<file path="config.mk">
export PLATFORM = asap7
export DESIGN_NAME = rr_stream_arbiter
export DESIGN_NICKNAME = d
export VERILOG_FILES = /design/src/rtl/rr_stream_arbiter_pkg.sv /design/src/rtl/rr_stream_arbiter_onehot_mux.sv /design/src/rtl/rr_stream_arbiter.sv
export SDC_FILE = /design/constraint.sdc
export NUM_CORES = 1
export LEC_CHECK = 0
export ABC_AREA = 0
export BUFFER_PORTS_ARGS = -buffer_cell BUFx2_ASAP7_75t_R
export CAP_MARGIN = 20
export CORE_ASPECT_RATIO = 1.75
export CORE_UTILIZATION = 39
export CORNER = WC
export CTS_CLUSTER_DIAMETER = 30
export DETAILED_ROUTE_END_ITERATION = 8
export PLACE_DENSITY = 0.69
export SYNTH_ARGS = -nofsm -noshare
export SYNTH_HDL_FRONTEND = slang
export SYNTH_HIERARCHICAL = 1
export SYNTH_MINIMUM_KEEP_SIZE = 0
export SYNTH_SLANG_ARGS = --single-unit
</file>
<file path="constraint.sdc">
# times in ps, capacitances in fF
create_clock -name clk -period 1135 [get_ports clk]
set_input_delay 227 -clock clk [delete_from_list [all_inputs] [get_ports clk]]
set_output_delay 227 -clock clk [all_outputs]
set_load 0.5 [all_outputs]
</file>
<file path="src/rtl/rr_stream_arbiter_pkg.sv">
// Shared types and helpers for the round-robin packet stream arbiter.
// Bus widths are derived locally from each module's parameters.
package rr_stream_arbiter_pkg;

  typedef enum logic {
    ARB  = 1'b0,
    LOCK = 1'b1
  } arb_state_e;

  // Increment an index and wrap it back to zero at n.
  function automatic int wrap_inc(input int idx, input int n);
    return (idx + 1 >= n) ? 0 : idx + 1;
  endfunction

endpackage

</file>
<file path="src/rtl/rr_stream_arbiter_onehot_mux.sv">
// AND-OR data selector for N lanes of DW bits, steered by a one-hot select.
// An all-zero select yields all-zero data.
module onehot_mux #(
  parameter int DW = 8,
  parameter int N  = 4
) (
  input  logic [N-1:0]    sel,
  input  logic [N*DW-1:0] data,
  output logic [DW-1:0]   y
);

  always_comb begin
    y = '0;
    for (int j = 0; j < N; j++) begin
      y = y | (data[j*DW +: DW] & {DW{sel[j]}});
    end
  end

endmodule

</file>
<file path="src/rtl/rr_stream_arbiter.sv">
// Packet-aware round-robin arbiter: N valid/ready streams merged into one registered output.
// The current winner keeps the grant until its last beat has been accepted.
module rr_stream_arbiter
  import rr_stream_arbiter_pkg::*;
#(
  parameter int DW = 8,
  parameter int N  = 4
) (
  input  logic                 clk,
  input  logic                 rst,
  input  logic [N-1:0]         i_valid,
  input  logic [N-1:0]         i_last,
  input  logic [N*DW-1:0]      i_data,
  output logic [N-1:0]         i_ready,
  output logic                 o_valid,
  input  logic                 o_ready,
  output logic [DW-1:0]        o_data,
  output logic                 o_last,
  output logic [$clog2(N)-1:0] o_id,
  output arb_state_e           state,
  output logic [$clog2(N)-1:0] ptr
);

  localparam int IW = $clog2(N);

  // Handshake: a beat moves on any port in a cycle where its valid and ready are
  // both 1. i_ready comes only from the grant and output-stage space, never from
  // o_valid of the next cycle, and o_valid is driven purely from a register.

  arb_state_e     state_q;
  logic [IW-1:0]  ptr_q;
  logic [N-1:0]   gnt_q;
  logic [N-1:0]   rr_gnt;
  logic [N-1:0]   eff_gnt;
  logic [IW-1:0]  gnt_idx;
  logic [DW-1:0]  mux_data;
  logic           sel_last;
  logic           can_load;
  logic           accept;

  // First requesting index at or above ptr, wrapping from N-1 back to 0.
  always_comb begin : rr_search
    logic          found;
    logic [IW-1:0] idx;
    int            s;
    rr_gnt = '0;
    found  = 1'b0;
    idx    = '0;
    s      = 0;
    for (int k = 0; k < N; k++) begin
      s = int'(ptr_q) + k;
      if (s >= N) s = s - N;
      idx = IW'(s);
      if (!found && i_valid[idx]) begin
        rr_gnt[idx] = 1'b1;
        found       = 1'b1;
      end
    end
  end

  assign eff_gnt = (state_q == LOCK) ? gnt_q : rr_gnt;

  always_comb begin
    gnt_idx = '0;
    for (int j = 0; j < N; j++) begin
      if (eff_gnt[j]) gnt_idx = gnt_idx | IW'(j);
    end
  end

  onehot_mux #(
    .DW(DW),
    .N (N)
  ) u_mux (
    .sel (eff_gnt),
    .data(i_data),
    .y   (mux_data)
  );

  assign can_load = !o_valid || o_ready;
  assign i_ready  = rst ? '0 : (eff_gnt & {N{can_load}});
  assign accept   = |(i_ready & i_valid);
  assign sel_last = |(eff_gnt & i_last);

  always_ff @(posedge clk) begin
    if (rst) begin
      state_q <= ARB;
      ptr_q   <= '0;
      gnt_q   <= '0;
      o_valid <= 1'b0;
      o_data  <= '0;
      o_last  <= 1'b0;
      o_id    <= '0;
    end else begin
      if (accept) begin
        o_valid <= 1'b1;
        o_data  <= mux_data;
        o_last  <= sel_last;
        o_id    <= gnt_idx;
        if (sel_last) begin
          // Packet complete: release the lock and rotate priority past the winner.
          state_q <= ARB;
          gnt_q   <= '0;
          ptr_q   <= IW'(wrap_inc(int'(gnt_idx), N));
        end else begin
          state_q <= LOCK;
          gnt_q   <= eff_gnt;
        end
      end else if (o_ready) begin
        o_valid <= 1'b0;
      end
    end
  end

  assign state = state_q;
  assign ptr   = ptr_q;

endmodule

</file>
==> run_results.csv, run 1 <==
group,metric,value,unit
die,start_util,40.3,%
finish,antenna_cells,0,
placed_design,place_inst,265,
power,worst_ir_drop_vdd,1.53,mV
setup_path,end_kind,"primary output",
drt,wl_per_cell,1.65,microns
setup_path,crit_arrival,535,ps
logic_synthesis,synth_xor_area_share,0.820,%
min_path,hold_class,"reg2reg",
timing,fin_worst_skew,6.91,ps
logic_synthesis,synth_comb_area_leader,"compound AO/OA/AOI/OAI gates",
clock_tree,cts.htree.levels,1,
power,power_density,4250,mW/mm^2
drt,antenna_left,0,
global_route,grt.overflow.total,0,
logic_synthesis,synth_cell_type_count,32,
timing,setup_slack,373,ps
drt,first_pass_iters,3,
die,core-area,48.6,sq um
die,placementRows,34,
clock_tree,cts_root_buffer,"BUFx2",
clock_tree,cts.sinks,19,
setup_path,required,908,ps
placed_design,gp_congestion,0.498,
timing,timing.setup.tns,0,ps
logic_synthesis,yosysSeqAreaShare,28.3,%
timing,finalHoldViolCount,0,
finish,fin_nets,245,
timing,drv_slew,0,
setup_path,crit_type,"in2out",
drt,drc,0,
timing,fin_crit,762,ps
logic_synthesis,synth-simple-area-share,23.8,%
finish,fin_cells,269,
clock_tree,cts.path.max_buffers,2,
drt,drtIter0Drc,41,
setup_path,worstPathMaxFanout,15,
placed_design,port_buffers,61,
logic_synthesis,synth.cell_area,19.6,sq um
placed_design,pre_cts_ws,371,ps
clock_tree,clk_pin_slew,49,ps
timing,clock.fmax,1310,MHz
logic_synthesis,ys_seq_elements,19,
global_route,grt_pass1_vias,1516,
power,leakage,271,nW
timing,fin_hold_ws,88.2,ps
global_route,grt_usage,6.30,%
job,cap_viol_max_count,0,
logic_synthesis,yosys_warnings,33,
logic_synthesis,synth-main-ff-cell,"DFFHQNx1",
logic_synthesis,syn-num-nets,200,
clock_tree,cts_resized,0,
placed_design,dp_hpwl,344,microns
drt,vias_per_cell,6.00,
timing,rsz0062_at_grt,"false",
finish,drive_gt1_share,53.2,%
logic_synthesis,synth_fa_ha_area_share,0,%
clock_tree,clk_latency,68,ps
clock_tree,postCtsHoldBufs,0,
timing,period_share,67.1,%
drt,wl,443,microns
timing,setup-violations-final,0,
setup_path,start_kind,"input port",
run_status,status,"finished, final reports clean",
die,die_h,11.4,microns
clock_tree,tritoncts,"built",
global_route,grt_max_degree,17,
clock_tree,cts_setup_buffers,0,
clock_tree,numCtsBuffers,3,
logic_synthesis,synth_compound_area_share,32.9,%
die,die_x,7.35,microns
finish,area_delta_synth_final,24.6,%
logic_synthesis,synthArstFlopShare,0,%
die,io_pins,62,
timing,max_slew_margin,22.3,%
global_route,grt_pass1_wl,665,microns
die,die-area,83.6,sq um
timing,worstMarginPinSlew,249,ps
logic_synthesis,synthCells,157,
logic_synthesis,avgSynthCellArea,0.125,sq um
drt,vias,1613,
==> where the power goes <==
part	leakage (nW)	internal, mW	switching [mW]	total [mW]
Combinational	217	0.0351	0.0286	0.0639
Sequential	51.1	0.0282	0.00394	0.0322
Clock	3.77	0.00280	0.00472	0.00752
==> cell type report <==
class / instances / area, sq um
Sequential cell: 19 / 5.54
Inverter: 19 / 0.860
Fill cell: 270 / 24.2
Tap cell: 68 / 1.98
Timing Repair Buffer: 61 / 4.45
Clock buffer: 4 / 0.292
Multi-Input combinational cell: 98 / 11.3
==> routing by layer <==
metal	up-vias	wire [microns]	global-route usage (%)
M5	0	33	3.48
M4	28	50	2.18
M2	837	145	12.2
M3	105	213	12.9
M6	0	0	0
M1	643	-	-
M7	-	0	0
==> registers in the layout, summed over array words and instances (netlist names) <==
| name | cells |
|---|---|
| gnt_q | 4 |
| o_id | 2 |
| ptr | 2 |
| state | 1 |
| o_last | 1 |
| o_data | 8 |
| o_valid | 1 |
==> kinds of logic (layout without fill, tap and decap cells) <==
kind of cell / count (synthesis) / count (layout)
flops: 19 / 19
buf+inv: 40 / 84
xor+xnor: 1 / 1
compound gates: 49 / 49
simple gates: 48 / 48
==> layout by cell type, fill, tap and decap left out, types with 2 or more instances in the layout <==
master    synthesis  routed
AOI211x1          2       2
INVx1            17      17
BUFx2            13      65
AND4x1            2       2
AO21x1            3       3
DFFHQNx1         19      19
AO32x1            5       5
OR2x2             2       2
OA21x2            5       5
AO22x1            9       9
NOR2x1           12      12
OA31x2            2       2
AND3x1            3       3
AND2x2           10      10
AO221x1           9       9
OA211x2          11      11
OR4x1             2       2
OR2x4             6       6
AOI22x1           2       2
INVx2             2       2
NAND2x1           5       5
==> path summary, 6_finish.rpt <==
path | cells past startpoint | endpoint | startpoint | slack (ps)
min reg2reg | 1 | o_last | o_last | 88
min | 1 | o_last | o_last | 88
max | 6 | i_ready[3] | i_valid[0] | 373
max reg2reg | 7 | o_data[4] | ptr[0] | 496
==> critical path, stage by stage <==
cell and delay [ps]:
BUFx2 36, AND2x4 34, OR5x1 76, AOI22x1 81, AND2x2 51, BUFx2 26
==> through the flow <==
stage	cell area [sq um]	total power [mW]	util [%]
finish	24.4	0.104	50.2
floorplan	19.6	0.0904	-
global route	24.4	0.108	50.2
detailed placement	24.1	0.0976	49.6
CTS	24.4	0.104	50.2
global placement	24.1	0.0970	49.6
==> Yosys cell counts (2+ instances only) <==
library cell / n / share of area [%]
DFFHQNx1: 19 / 28
INVx1: 17 / 3.8
BUFx2: 13 / 4.8
NOR2x1: 12 / 5.4
OA211x2: 11 / 6.6
AND2x2: 10 / 4.5
AO221x1: 9 / 6.7
AO22x1: 9 / 6.0
OR2x4: 6 / 3.6
AO32x1: 5 / 3.0
NAND2x1: 5 / 2.2
OA21x2: 5 / 2.6
BUFx6f: 4 / 3.0
AND3x1: 3 / 1.3
AO21x1: 3 / 1.3
BUFx3: 3 / 1.3
AND4x1: 2 / 1.0
AOI211x1: 2 / 1.8
AOI22x1: 2 / 1.5
INVx2: 2 / 0.60
OA31x2: 2 / 2.2
OR2x2: 2 / 0.89
OR4x1: 2 / 1.0
No activity file was read; power rests on OpenSTA's default activity.
==> run 2, diff against run 1 <==
--- a/config.mk
+++ b/config.mk
@@ -5,7 +5,7 @@
 export SDC_FILE = /design/constraint.sdc
 export NUM_CORES = 1
 export LEC_CHECK = 0
-export ABC_AREA = 0
+export ABC_AREA = 1
 export BUFFER_PORTS_ARGS = -buffer_cell BUFx2_ASAP7_75t_R
 export CAP_MARGIN = 20
 export CORE_ASPECT_RATIO = 1.75
==> constraint.sdc (replaced) <==
# times in ps, capacitances in fF
create_clock -name clk -period 620 [get_ports clk]
set_input_delay 124 -clock clk [delete_from_list [all_inputs] [get_ports clk]]
set_output_delay 124 -clock clk [all_outputs]
set_load 0.5 [all_outputs]
==> run_results.csv, run 2 <==
group,metric,value,unit
logic_synthesis,synthArstFlopShare,0,%
die,core-area,63.7,sq um
logic_synthesis,synth_compound_area_share,31.7,%
logic_synthesis,synth_top_area_share,21.8,%
setup_path,setup.worst_path.end,"i_ready[1]",
logic_synthesis,synth_xor_area_share,0.631,%
finish,fin_cells,379,
die,start_util,39.9,%
clock_tree,clk_pin_slew,58,ps
logic_synthesis,netlist_top_cells_count,"32 x INVx1, 24 x NOR2x1, 23 x AOI21x1",
placed_design,dp_hpwl,470,microns
global_route,grt_usage,6.97,%
finish,drive_gt1_share,42.9,%
power,leakage,404,nW
logic_synthesis,avgSynthCellArea,0.118,sq um
logic_synthesis,yosysMostFrequentCell,"INVx1",
min_path,min_path_cells,1,
setup_path,critPathLaunch,"ptr[0]",
finish,reg_top3,"o_data x8, gnt_q x4",
global_route,grt_pass1_wl,912,microns
clock_tree,numCtsBuffers,3,
global_route,grt_pass1_vias,2012,
job,cap_viol_max_count,0,
logic_synthesis,synth-main-ff-cell,"DFFHQNx1",
timing,drv_slew,0,
drt,wl_per_cell,1.54,microns
logic_synthesis,synth-simple-area-share,33.2,%
setup_path,timing.rr.end,"ptr[1]",
drt,drc,0,
placed_design,port_buffers,61,
clock_tree,tritoncts,"built",
power,worst_ir_drop_vdd,2.08,mV
placed_design,pre_cts_ws,-4.77,ps
clock_tree,clk_latency,72,ps
placed_design,gp_congestion,0.569,
timing,worstMarginPinSlew,245,ps
timing,rsz0062_at_grt,"true",
timing,max_slew_margin,23.4,%
logic_synthesis,ys_seq_elements,19,
setup_path,r2r_slack,-1,ps
timing,setup_slack,-19.7,ps
drt,drtIter0Drc,17,
clock_tree,postCtsHoldBufs,0,
timing,period_share,103,%
die,die_x,8.10,microns
setup_path,worstRegToRegCells,15,
logic_synthesis,synth.largest_area_cell,"DFFHQNx1",
logic_synthesis,yosys_warnings,33,
timing,clock.fmax,1560,MHz
clock_tree,cts.sinks,19,
finish,largest_register_ffs,8,
timing,fin_crit,640,ps
finish,area_delta_synth_final,37.2,%
logic_synthesis,syn-num-nets,258,
clock_tree,cts.htree.levels,1,
die,die-area,103,sq um
global_route,grt_max_degree,21,
logic_synthesis,ys_top_cells_by_area,"DFFHQNx1 22%, AOI21x1 11%, AOI22x1 10%",
timing,timing.setup.tns,-27.0,ps
setup_path,end_kind,"primary output",
timing,fin_hold_ws,76.5,ps
timing,finalHoldViolCount,0,
logic_synthesis,synth.cell_area,25.4,sq um
setup_path,start_kind,"flop",
setup_path,crit_arrival,516,ps
setup_path,worstPathMaxFanout,8,
placed_design,place_inst,356,
timing,setup-violations-final,6,
finish,regMostFlops,"o_data",
drt,first_pass_iters,3,
setup_path,required,496,ps
drt,vias_per_cell,5.34,
drt,antenna_left,0,
finish,antenna_cells,0,
power,power_density,9870,mW/mm^2
finish,final_common_cell,"BUFx2",
logic_synthesis,synth_fa_ha_area_share,0,%
drt,wl,585,microns
clock_tree,cts_root_buffer,"BUFx2",
logic_synthesis,synthCells,215,
finish,fin_nets,345,
logic_synthesis,synth_cell_type_count,24,
drt,vias,2024,
logic_synthesis,yosysSeqAreaShare,21.8,%
run_status,status,"complete, but fails checks",
setup_path,crit_type,"reg2out",
finish,final_cell_mix,"79 x BUFx2, 32 x INVx1, 23 x NOR2x1, 23 x AOI21x1",
timing,fin_worst_skew,8.89,ps
min_path,hold_class,"reg2reg",
power,p_total,0.344,mW
finish,nFillCells,372,
die,placementRows,39,
die,die_h,12.7,microns
logic_synthesis,synth_comb_area_leader,"simple AND/OR/NAND/NOR gates",
setup_path,r2r_start,"ptr[0]",
clock_tree,cts.path.max_buffers,2,
global_route,grt.overflow.total,0,
die,io_pins,62,
run_status,violations,"negative setup slack",
==> run 2: cell count changes after synthesis, moves of 9 or more <==
cell | before | now
OA211x2 | 11 | 0
AOI21x1 | 0 | 23
OAI21x1 | 0 | 19
AO221x1 | 9 | 0
BUFx2 | 13 | 2
AOI22x1 | 2 | 18
NOR2x1 | 12 | 24
NAND2x1 | 5 | 22
NAND2x2 | 0 | 10
INVx1 | 17 | 32
AO22x1 | 9 | 0
==> run 2: worst min path at each step <==
stage	slack, ps	to	from
6_report	76	o_data[2]	o_data[2]
5_1_grt	77	o_last	rst
4_1_cts	78	o_data[2]	o_data[2]
3_5_place_dp	78	o_data[2]	o_data[2]
3_3_place_gp	78	o_data[3]	o_data[3]
2_1_floorplan	76	o_data[0]	o_data[0]
==> run 2: metrics by stage <==
step / utilization, % / area (sq um)
6_report: 54.7 / 34.8
5_1_grt: 54.7 / 34.8
4_1_cts: 52.8 / 33.6
3_5_place_dp: 50.0 / 31.9
3_3_place_gp: 50.0 / 31.9
2_1_floorplan: - / 25.4
==> run 2: final cells by class <==
| class | count | area, sq um | area share (%) |
|---|---|---|---|
| well taps | 78 | 2.27 | 6.53 |
| multi-input cells | 148 | 16.9 | 48.6 |
| inverters | 37 | 1.74 | 4.98 |
| repair buffers | 93 | 7.70 | 22.1 |
| flip-flops and latches | 19 | 5.54 | 15.9 |
| clock buffers | 4 | 0.656 | 1.88 |
==> run 2: cell families after synthesis <==
group / Yosys count
AND/OR/NAND/NOR: 81
XOR/XNOR: 1
AO/OA/AOI/OAI: 66
flip-flops: 19
buffers and inverters: 48
==> run 2: power by group <==
group | internal, mW | total (mW) | leakage (nW) | switching [mW]
Clock | 0.0165 | 0.0261 | 12.7 | 0.00956
Combinational | 0.118 | 0.263 | 340 | 0.144
Sequential | 0.0480 | 0.0551 | 51.3 | 0.00709
==> run 2: what timing repair did <==
item,in CTS,in global routing
setup buffers,10,8
gates cloned,1,3
pin swaps,10,7
resized for setup,10,8
setup endpoints to repair,8,22
==> run 2: metal layers <==
layer	share of wire, %	routed length (microns)	GRT usage, %	vias to the layer above
M1	-	-	-	866
M5	3.4	20	2.44	0
M7	0	0	0	-
M6	0	0	0	0
M2	32	186	13.1	1031
M4	8.9	52	1.84	18
M3	56	325	16.2	109
==> run 2: worst max-delay path, cell delays in order (launching register included) <==
cell,delay (ps)
DFFHQNx1,100
BUFx6f,44
NAND2x1,34
AOI21x1,29
NOR2x2,24
OAI21x1,21
BUFx6f,35
OR3x1,46
AOI21x1,25
BUFx6f,32
AND2x4,26
BUFx6f,22
==> run 3, diff against run 2 <==
--- a/config.mk
+++ b/config.mk
@@ -13,7 +13,7 @@
 export CORNER = WC
 export CTS_CLUSTER_DIAMETER = 30
 export DETAILED_ROUTE_END_ITERATION = 8
-export PLACE_DENSITY = 0.69
+export PLACE_DENSITY = 0.67
 export SYNTH_ARGS = -nofsm -noshare
 export SYNTH_HDL_FRONTEND = slang
 export SYNTH_HIERARCHICAL = 1
==> run_results.csv, run 3 (synthesis results as in run 2) <==
group,metric,value,unit
finish,drive_gt1_share,52.3,%
run_status,status,"complete, but fails checks",
die,die_h,12.7,microns
setup_path,setup.worst_path.end,"i_ready[3]",
min_path,min_path_cells,1,
drt,vias,2211,
setup_path,start_kind,"flop",
setup_path,cpPeakStageDelay,91,ps
drt,wl,641,microns
die,start_util,39.9,%
setup_path,required,496,ps
timing,period_share,107,%
timing,worstMarginPinSlew,243,ps
finish,area_delta_synth_final,56.8,%
die,placementRows,39,
setup_path,r2r_slack,-16,ps
drt,first_pass_iters,2,
drt,drc,0,
setup_path,crit_chain,"BUFx6f -> BUFx12f -> NOR2x2 -> AOI21x1 -> BUFx3 -> AND2x4 -> OAI21x1 -> OAI21x1 -> NOR2x1 -> AOI21x1 -> BUFx6f -> AND2x4 -> BUFx6f",
placed_design,gp_congestion,0.571,
timing,max_slew_margin,24.0,%
run_status,violations,"negative setup slack",
finish,largest_register_ffs,8,
global_route,grt.overflow.total,0,
setup_path,slowest_stage,"DFFHQNx1",
setup_path,path_buf_inv,5,
finish,final_cell_mix,"81 x BUFx2, 30 x INVx1, 23 x AOI21x1, 22 x BUFx6f, 21 x NAND2x2",
power,power_density,10600,mW/mm^2
clock_tree,postCtsHoldBufs,0,
setup_path,worstRegToRegCells,19,
drt,wl_per_cell,1.57,microns
finish,nFillCells,335,
power,worst_ir_drop_vdd,2.48,mV
clock_tree,tritoncts,"built",
setup_path,r2r_start,"ptr[0]",
finish,final_common_cell,"BUFx2",
setup_path,crit_arrival,539,ps
die,core-area,63.7,sq um
clock_tree,cts.sinks,19,
clock_tree,cts_root_buffer,"BUFx2",
clock_tree,numCtsBuffers,3,
setup_path,worstPathMaxFanout,6,
clock_tree,cts.htree.levels,1,
finish,regMostFlops,"o_data",
setup_path,crit_path_frequent_cell,"BUFx6f",
timing,setup_slack,-43.5,ps
job,cap_viol_max_count,0,
setup_path,critPathLaunch,"ptr[0]",
placed_design,dp_hpwl,482,microns
clock_tree,clk_latency,71,ps
finish,reg_top3,"o_data x8, gnt_q x4",
drt,vias_per_cell,5.43,
die,die-area,103,sq um
finish,fin_nets,373,
setup_path,path_delay_family,"buffers and inverters",
clock_tree,clk_pin_slew,58,ps
setup_path,cp_num_cells,13,
timing,clock.fmax,1510,MHz
finish,utilization,62.5,%
drt,drtIter0Drc,15,
power,p_total,0.421,mW
timing,fin_crit,663,ps
die,io_pins,62,
timing,timing.setup.tns,-271,ps
global_route,grt_pass1_wl,1010,microns
setup_path,timing.rr.end,"ptr[1]",
finish,antenna_cells,0,
setup_path,end_kind,"primary output",
min_path,hold_class,"reg2reg",
timing,fin_worst_skew,8.53,ps
power,leakage,523,nW
clock_tree,cts.path.max_buffers,2,
timing,drv_slew,0,
timing,setup-violations-final,13,
global_route,grt_pass1_vias,2241,
die,die_x,8.10,microns
placed_design,port_buffers,61,
timing,rsz0062_at_grt,"true",
global_route,grt_usage,7.62,%
global_route,grt_max_degree,14,
setup_path,crit_type,"reg2out",
drt,antenna_left,0,
timing,finalHoldViolCount,0,
-- run 3: cell count changes in the layout (fill, tap and decap cells not counted), moves of 8 or more --
cell / previous run / this run
BUFx3: 7 / 17
BUFx6f: 8 / 22
NAND2x1: 19 / 11
NAND2x2: 13 / 21
-- run 3: stage by stage --
stage / cells / setup WS [ps] / hold slack (ps) / area (sq um)
floorplan: 215 / 15.6 / 75.6 / 25.4
global placement: 358 / -7.30 / 77.6 / 32.2
detailed placement: 358 / -9.79 / 78.5 / 32.2
CTS: 400 / -44.2 / 77.6 / 38.2
global route: 407 / -67.3 / 77.1 / 39.8
finish: 407 / -43.5 / 76.3 / 39.8
-- run 3: how the worst min path moves through the flow --
stage / start / end / slack (ps)
final: o_data[3] / o_data[3] / 76
after global routing: rst / gnt_q[1] / 77
after CTS: o_data[3] / o_data[3] / 78
after detailed placement: o_data[3] / o_data[3] / 78
after global placement: o_data[3] / o_data[3] / 78
after floorplan: o_data[0] / o_data[0] / 76
-- run 3: area by class of cell --
class                      instances  area [sq um]  area share (%)
inverter                          37          1.91            4.80
multi-input combinational        148          18.0            45.2
clock buffer                       4         0.656            1.65
sequential                        19          5.54            13.9
timing repair buffer             121          11.4            28.7
tap                               78          2.27            5.71
-- run 3: metal layers --
layer  up-vias  GRT usage (%)  wire [microns]
M2        1149           13.7             188
M6           0              0               0
M7           -              0               0
M5           0           2.04              21
M1         921              -               -
M3         110           18.6             376
M4          31           2.16              54
-- run 3: where the power goes --
| group | total [mW] | internal [mW] | switching, mW |
|---|---|---|---|
| registers | 0.0558 | 0.0480 | 0.00774 |
| clock network | 0.0260 | 0.0165 | 0.00950 |
| logic | 0.339 | 0.172 | 0.167 |
| total | 0.421 | 0.236 | 0.184 |
-- run 3: timing repair --
item	in CTS	in global routing
gates resized for setup	65	29
cloned	0	0
pin swaps	30	30
setup endpoints to repair	19	23
setup buffers	38	8
